File: config.mk
export PLATFORM = ihp-sg13g2
export DESIGN_NAME = priority_display_scheduler
export DESIGN_NICKNAME = d
export VERILOG_FILES = /design/src/rtl/priority_display_pkg.sv /design/src/rtl/seg7_decoder.sv /design/src/rtl/priority_display_scheduler.sv
export SDC_FILE = /design/constraint.sdc
export NUM_CORES = 1
export LEC_CHECK = 0
export BUFFER_PORTS_ARGS = -buffer_cell sg13g2_buf_4
export CORE_MARGIN = 30
export CORE_UTILIZATION = 60
export CTS_CLUSTER_DIAMETER = 40
export DETAILED_ROUTE_END_ITERATION = 16
export PLACE_DENSITY_LB_ADDON = 0.12
export SLEW_MARGIN = 20
export SYNTH_ARGS = -nofsm -noshare
export SYNTH_HDL_FRONTEND = slang
export SYNTH_HIERARCHICAL = 1
export SYNTH_SLANG_ARGS = --single-unit
File: constraint.sdc
create_clock -name clk -period 3 [get_ports clk]
set_clock_uncertainty 0.15 [all_clocks]
set_input_delay 0.75 -clock clk [delete_from_list [all_inputs] [get_ports clk]]
set_output_delay 0.75 -clock clk [all_outputs]
set_load 0.005 [all_outputs]
File: src/rtl/priority_display_pkg.sv
// Shared types and constants for the priority display scheduler.
// Optional build macro PRIORITY_DISPLAY_ROUND_ROBIN_EN selects round-robin arbitration.
package priority_display_pkg;

    localparam int unsigned NUM_REQ = 8;
    localparam int unsigned IDX_W   = 3;

    typedef logic [1:0] state_t;

    localparam state_t IDLE  = 2'd0;
    localparam state_t GRANT = 2'd1;
    localparam state_t GAP   = 2'd2;

    // Segment codes, bit order gfedcba, active high
    localparam logic [6:0] SEG_DIGIT_0 = 7'b0111111;
    localparam logic [6:0] SEG_DIGIT_1 = 7'b0000110;
    localparam logic [6:0] SEG_DIGIT_2 = 7'b1011011;
    localparam logic [6:0] SEG_DIGIT_3 = 7'b1001111;
    localparam logic [6:0] SEG_DIGIT_4 = 7'b1100110;
    localparam logic [6:0] SEG_DIGIT_5 = 7'b1101101;
    localparam logic [6:0] SEG_DIGIT_6 = 7'b1111101;
    localparam logic [6:0] SEG_DIGIT_7 = 7'b0000111;
    localparam logic [6:0] SEG_BLANK   = 7'b0000000;

endpackage

File: src/rtl/seg7_decoder.sv
// Combinational 3-bit index to 7-segment (gfedcba) decoder.
module seg7_decoder
    import priority_display_pkg::*;
(
    input  logic [IDX_W-1:0] idx,
    output logic [6:0]       seg
);

    always_comb begin
        seg = SEG_BLANK;
        unique case (idx)
            3'd0: seg = SEG_DIGIT_0;
            3'd1: seg = SEG_DIGIT_1;
            3'd2: seg = SEG_DIGIT_2;
            3'd3: seg = SEG_DIGIT_3;
            3'd4: seg = SEG_DIGIT_4;
            3'd5: seg = SEG_DIGIT_5;
            3'd6: seg = SEG_DIGIT_6;
            3'd7: seg = SEG_DIGIT_7;
            default: seg = SEG_BLANK;
        endcase
    end

endmodule

File: src/rtl/priority_display_scheduler.sv
// Shares one 7-segment display among 8 requesters with bounded grants and blanking gaps.
// Define PRIORITY_DISPLAY_ROUND_ROBIN_EN for round-robin instead of fixed priority.
module priority_display_scheduler
    import priority_display_pkg::*;
#(
    parameter int unsigned HOLD_CYCLES = 10_000_000,
    parameter int unsigned GAP_CYCLES  = 2
) (
    input  logic               clk,
    input  logic               rst_n,
    input  logic [NUM_REQ-1:0] req,
    output logic [NUM_REQ-1:0] grant,
    output logic [IDX_W-1:0]   grant_idx,
    output logic               grant_valid,
    output logic [6:0]         segments,
    output logic               no_data
);

    localparam int unsigned HOLD_W = $clog2(HOLD_CYCLES + 1);
    localparam int unsigned GAP_W  = $clog2(GAP_CYCLES + 1);

    logic [NUM_REQ-1:0] req_m, req_s;
    state_t             state;
    logic [HOLD_W-1:0]  hold_cnt;
    logic [GAP_W-1:0]   gap_cnt;
    logic [IDX_W-1:0]   win;
    logic [6:0]         win_seg;

`ifdef PRIORITY_DISPLAY_ROUND_ROBIN_EN
    logic [IDX_W-1:0] rr_ptr;

    // Descending search from rr_ptr-1; k == NUM_REQ wraps to rr_ptr itself (last choice)
    always_comb begin
        logic [IDX_W-1:0] cand;
        cand = '0;
        win  = '0;
        for (int k = NUM_REQ; k >= 1; k--) begin
            cand = rr_ptr - IDX_W'(k);
            if (req_s[cand]) win = cand;
        end
    end

    always_ff @(posedge clk or negedge rst_n) begin
        if (!rst_n) begin
            rr_ptr <= '0;
        end else if (state == IDLE && |req_s) begin
            rr_ptr <= win;
        end
    end
`else
    always_comb begin
        win = '0;
        for (int i = 0; i < NUM_REQ; i++) begin
            if (req_s[i]) win = IDX_W'(i);
        end
    end
`endif

    seg7_decoder u_seg7_decoder (
        .idx (win),
        .seg (win_seg)
    );

    always_ff @(posedge clk or negedge rst_n) begin
        if (!rst_n) begin
            req_m       <= '0;
            req_s       <= '0;
            state       <= IDLE;
            hold_cnt    <= '0;
            gap_cnt     <= '0;
            grant       <= '0;
            grant_idx   <= '0;
            grant_valid <= 1'b0;
            segments    <= SEG_BLANK;
            no_data     <= 1'b1;
        end else begin
            req_m <= req;
            req_s <= req_m;
            case (state)
                IDLE: begin
                    if (|req_s) begin
                        state       <= GRANT;
                        hold_cnt    <= HOLD_W'(HOLD_CYCLES - 1);
                        grant       <= NUM_REQ'(1) << win;
                        grant_idx   <= win;
                        grant_valid <= 1'b1;
                        segments    <= win_seg;
                        no_data     <= 1'b0;
                    end
                end
                GRANT: begin
                    if (hold_cnt == '0 || !req_s[grant_idx]) begin
                        state       <= GAP;
                        gap_cnt     <= GAP_W'(GAP_CYCLES - 1);
                        grant       <= '0;
                        grant_idx   <= '0;
                        grant_valid <= 1'b0;
                        segments    <= SEG_BLANK;
                        no_data     <= 1'b1;
                    end else begin
                        hold_cnt <= hold_cnt - HOLD_W'(1);
                    end
                end
                GAP: begin
                    if (gap_cnt == '0) begin
                        state <= IDLE;
                    end else begin
                        gap_cnt <= gap_cnt - GAP_W'(1);
                    end
                end
                default: state <= IDLE;
            endcase
        end
    end

endmodule

==> results of run 1 <==
## worst max-delay path, stage by stage (launching register included)
cell	delay [ns]
dfrbpq_1	0.22
or4_1	0.25
nand2b_1	0.14
or4_1	0.23
nand3_1	0.14
nand2_2	0.13
buf_1	0.16
buf_1	0.17
a21o_1	0.15
## placed cells by master (no fill, tap or decap), drive strengths merged, types with 2 or more instances in the layout
| cell type | count |
|---|---|
| buf | 66 |
| dfrbpq | 64 |
| nor2 | 31 |
| a21o | 26 |
| inv | 25 |
| nand2 | 20 |
| o21ai | 16 |
| and2 | 13 |
| nor3 | 13 |
| nor4 | 11 |
| a21oi | 11 |
| mux2 | 11 |
| nand2b | 9 |
| nand4 | 6 |
| nand3 | 6 |
| a221oi | 6 |
| a22oi | 5 |
| or4 | 4 |
| or2 | 4 |
| nor2b | 3 |
| or3 | 3 |
| and3 | 2 |
| xor2 | 2 |
## final cells by class
cell class,count,area [µm²]
multi-input combinational,203,2100
fill,417,2690
sequential,64,3140
clock buffer,17,392
timing repair buffer,49,568
inverter,25,138
## sequential cells by signal, summed over array words and instances (netlist names)
name,cells
req_s,8
segments,7
grant_valid,1
req_m,8
hold_cnt,24
gap_cnt,2
grant,8
no_data,1
grant_idx,3
state,2
## logic make-up after synthesis
group	count (synthesis)	share of synthesized area
AOI/OAI and AO/OA	64	0.131
xor gates and xnor gates	2	0.00526
buffers and inverters	36	0.0510
DFF	64	0.568
muxes	11	0.0365
and+or+nand+nor	126	0.208
## worst min-delay path by stage
| stage | from | to |
|---|---|---|
| final | req_m[1] | req_s[1] |
| after global routing | req_m[1] | req_s[1] |
| after CTS | req_m[6] | req_s[6] |
| after detailed placement | req_m[1] | req_s[1] |
| after global placement | req_m[5] | req_s[5] |
| after floorplan | req_m[0] | req_s[0] |
## power groups by stage
| stage | Combinational [mW] | Sequential (mW) | Clock (mW) |
|---|---|---|---|
| 2_1_floorplan | 0.409 | 1.40 | 0 |
| 3_3_place_gp | 0.614 | 1.41 | 0 |
| 3_5_place_dp | 0.625 | 1.42 | 0 |
| 4_1_cts | 0.630 | 1.41 | 0.636 |
| 5_1_grt | 0.686 | 1.42 | 0.669 |
| 6_report | 0.617 | 1.41 | 0.627 |
## layer usage
metal,track usage,wire [µm]
Metal5,0,0
Metal4,0.000188,253
Metal3,0.0865,4130
Metal2,0.134,4740
## metrics by stage
step / setup WS (ns) / hold WS [ns] / std cells / utilization / power [mW]
floorplan: 1.49 / 0.0336 / 303 / - / 1.81
global placement: 1.21 / 0.0337 / 341 / 0.658 / 2.03
detailed placement: 1.16 / 0.0342 / 341 / 0.658 / 2.05
CTS: 1.13 / 0.0429 / 358 / 0.702 / 2.67
global route: 1.03 / 0.0435 / 358 / 0.702 / 2.78
finish: 1.15 / 0.0424 / 358 / 0.702 / 2.65
==> results.ini, run 1 <==
[run_status]
status=finished with violations
failed_checks=fanout limit

[die]
die_w_um=156
rows=25
ios=30
taps=0
coreArea_um2=9030
initial_utilization=0.611
die_h_um=156
dieArea_um2=24300

[clocking]
cts_root_buf=buf_4
cts_resized=0
clockBufferDepth=2
path_clk_slew_ns=0.03
worstSkewPairLatency_ns=0.33
postCtsSetupBuffers=0
cts_sinks=64
tritoncts=done
ctsHoldBuffers=0
htree_num_levels=4
cts_buffers=17

[synthesis]
yosys-top-cells-area=dfrbpq_1, a21o_1, nor2_1, mux2_1, o21ai_1
synth_seq_cells=64
ys_warn_count=4
synth_ff_type=dfrbpq_1
ys_types=34
synthTopCellsByCount=dfrbpq_1, nor2_1, a21o_1, inv_1, nand2_1
yosys.area.top_type=dfrbpq_1
synth_most_common_cell=dfrbpq_1
syn_area_um2=5520
avgSynthCellArea_um2=18.2
syn_inst=303
synth_top_area_share=0.568
syn-num-nets=313
synth-seq-area-share=0.568

[placed_design]
dp_hpwl_um=6990
place_area_um2=5940
portBuffers=29
place.gp.congestion=0.485

[worst_setup_path]
rr_endpoint=grant[3]
cp-start-kind=flop
worstSetupPathType=reg -> reg
reg2reg_slack_ns=1.15
worst_ep_required_time_ns=3.06
critPathCaptureType=flop
path_max_fanout=8
timing.rr.start=hold_cnt[10]
reg2reg_depth=8
crit_start=hold_cnt[10]
crit_arrival_ns=1.91
cp-endpoint=grant[3]

[power_and_ir_drop]
leakagePower_nw=211
seqPwrFrac=0.531
clockPowerShare=0.236
power.switching_uw=643
p_int_mw=2.01
ir_worst_vdd_mv=5.82
switching_share=0.243
comb_power_share=0.233
power_density_nw_per_um2=419

[hold_path]
min-delay-path-class=reg -> reg
hold_depth=0

[grt]
grt.overflow.total=0
grt_start_max_net_pins=17
grt_pass1_wl_um=14600
grt_use_total=0.0539
grt_pass1_vias=2332
antenna_found_initial=0

[detailed_routing]
via_per_inst=6.32
drt-pass1-iter-count=4
first_iter_violations=78
wirelength_um=9130
drc_errors=0
wire_per_inst_um=25.5
vias=2264
detail-route-antenna-nets=0

[sta]
fin_setup_tns_ns=0
drv_fanout=1
slew_violations=0
worst_slew_pin_slew_ns=0.423
fin_crit_ns=1.85
rsz0062_at_grt=false
timing.fmax_mhz=542
hold_viol_final=0
finalSetupViolCount=0
maxSlewHeadroom=0.831
finalCritPeriodShare=0.615

[layout]
drive_gt1_frac=0.156
nNetsFinal=370
area_growth_pct=14.8
final_cell_area_um2=6330
diodes=0

[flow_run]
cap_violations=0

Note: power is estimated with default switching activity, not from simulation.
==> inputs of run 2 (changes only) <==
- CORE_UTILIZATION: 60 -> 58
- clock period: 3 -> 1.74 ns (I/O delays scaled with it)
==> run 2 against run 1 <==
The run still ends with fanout limit unresolved; setup slack worse by 1.1 ns; clock power rose by 72%; critical endpoint is now grant[2]; critical path depth unchanged; sequential power rose by 72%; first-iteration DRC count rose by 60%; power is 75% higher; core utilization up 1.8 points; sequential share of layout area is 2.0 points lower; die area rose by 2.1%; count of clock-buffer cells in the layout did not move; largest power group unchanged; cell count grew 6.4%; register-to-register slack lost 1.1 ns.
==> results.ini, run 2 (synthesis gave the netlist of run 1 again) <==
[run_status]
status=finished with violations
failed_checks=fanout limit

[sta]
fin_crit_ns=1.64
slew_violations=0
finalSetupViolCount=0
fin_setup_tns_ns=0
maxSlewHeadroom=0.879
worst_slew_pin_slew_ns=0.304
drv_fanout=1
hold_viol_final=0
fin_hold_ws_ns=0.0406
finalCritPeriodShare=0.944
timing.fmax_mhz=609

[detailed_routing]
drc_errors=0
vias=2362
detail-route-antenna-nets=0
wirelength_um=9240
via_per_inst=6.20
drt-pass1-iter-count=4
wire_per_inst_um=24.2
first_iter_violations=125

[grt]
grt_pass1_vias=2427
grt_pass1_wl_um=14600
grt_start_max_net_pins=17
antenna_found_initial=0
grt_use_total=0.0533
grt.overflow.total=0

[layout]
largest-register=hold_cnt
largest_reg_flops=24
layout_common_cells=dfrbpq_1, buf_4, buf_1
layout_commonest_cell=dfrbpq_1
nNetsFinal=393
area_growth_pct=19.6
final_cell_area_um2=6600
diodes=0
drive_gt1_frac=0.171

[die]
taps=0
initial_utilization=0.602
ios=30
dieArea_um2=24800
die_w_um=158
coreArea_um2=9160
rows=25
die_h_um=158

[clocking]
cts_root_buf=buf_4
cts_buffers=17
worstSkewPairLatency_ns=0.33
clockBufferDepth=2
cts_sinks=64
tritoncts=done
htree_num_levels=4
path_clk_slew_ns=0.03

[hold_path]
min-delay-path-class=reg -> reg
worstHoldStart=req_m[3]
hold_depth=0

[worst_setup_path]
reg2reg_depth=8
crit_arrival_ns=1.71
reg2reg_slack_ns=0.1
path_max_fanout=8
cp-start-kind=flop
worst_ep_required_time_ns=1.81
critPathCaptureType=flop
timing.rr.start=hold_cnt[11]
worstSetupPathType=reg -> reg
crit_start=hold_cnt[11]

[placed_design]
place_area_um2=6090
portBuffers=29
place.gp.congestion=0.488
dp_hpwl_um=6980

[power_and_ir_drop]
leakagePower_nw=209
ir_worst_vdd_mv=5.76
power_density_nw_per_um2=703

[flow_run]
cap_violations=0

## run 2: changes by cell type in the layout (fill, tap and decap cells not counted), sizes merged
cell         delta
buf            +19
dlygate4sd3     +4
## run 2: layer usage
metal | up-vias | GRT usage | wire length, µm
Metal1 | 1266 | - | -
Metal2 | 1047 | 0.130 | 4990
Metal3 | 47 | 0.0876 | 4030
Metal4 | 2 | 0 | 213
Metal5 | - | 0 | 10
## run 2: worst paths after layout
| path | end |
|---|---|
| worst max-delay path | grant[2] |
| worst min-delay path | req_s[3] |
| worst max register to register | grant[2] |
| worst min register to register | req_s[3] |
| max in group asynchronous | hold_cnt[17] |
| min in group asynchronous | state[0] |
## run 2: critical path, stage by stage, from the launching register on
cell,delay [ns]
dfrbpq_1,0.21
or4_1,0.25
nand2b_1,0.13
or4_1,0.22
nand3_1,0.08
buf_1,0.10
nand2_2,0.09
buf_1,0.16
a21o_1,0.14
## run 2: cell type report
class                           count  area [µm²]
Inverter                           25         138
Clock buffer                       17         392
Fill cell                         410        2570
Timing Repair Buffer               72         802
Multi-Input combinational cell    203        2130
Sequential cell                    64        3140
## run 2: through the flow
stage                     setup WS (ns)  instances  utilization  total power, mW
after floorplan                   0.232        303            -             3.12
after global placement           0.0840        358        0.665             3.53
after detailed placement         0.0356        358        0.665             3.56
after CTS                        0.0181        375        0.709             4.65
after global routing           -0.00611        381        0.720             4.85
final                            0.0972        381        0.720             4.64
## run 2: timing repair
item,4_1_cts,5_1_grt
hold endpoints to repair,0,4
resized for setup,1,3
pin swaps,0,2
endpoints found under the setup margin,1,7
hold buffers,0,4
setup buffers,0,2
gates cloned,0,0
## run 2: power breakdown
group	switching, mW	total (mW)	internal (mW)
logic	0.587	1.13	0.540
registers	0.139	2.43	2.29
clock network	0.389	1.08	0.691
total	1.11	4.64	3.52
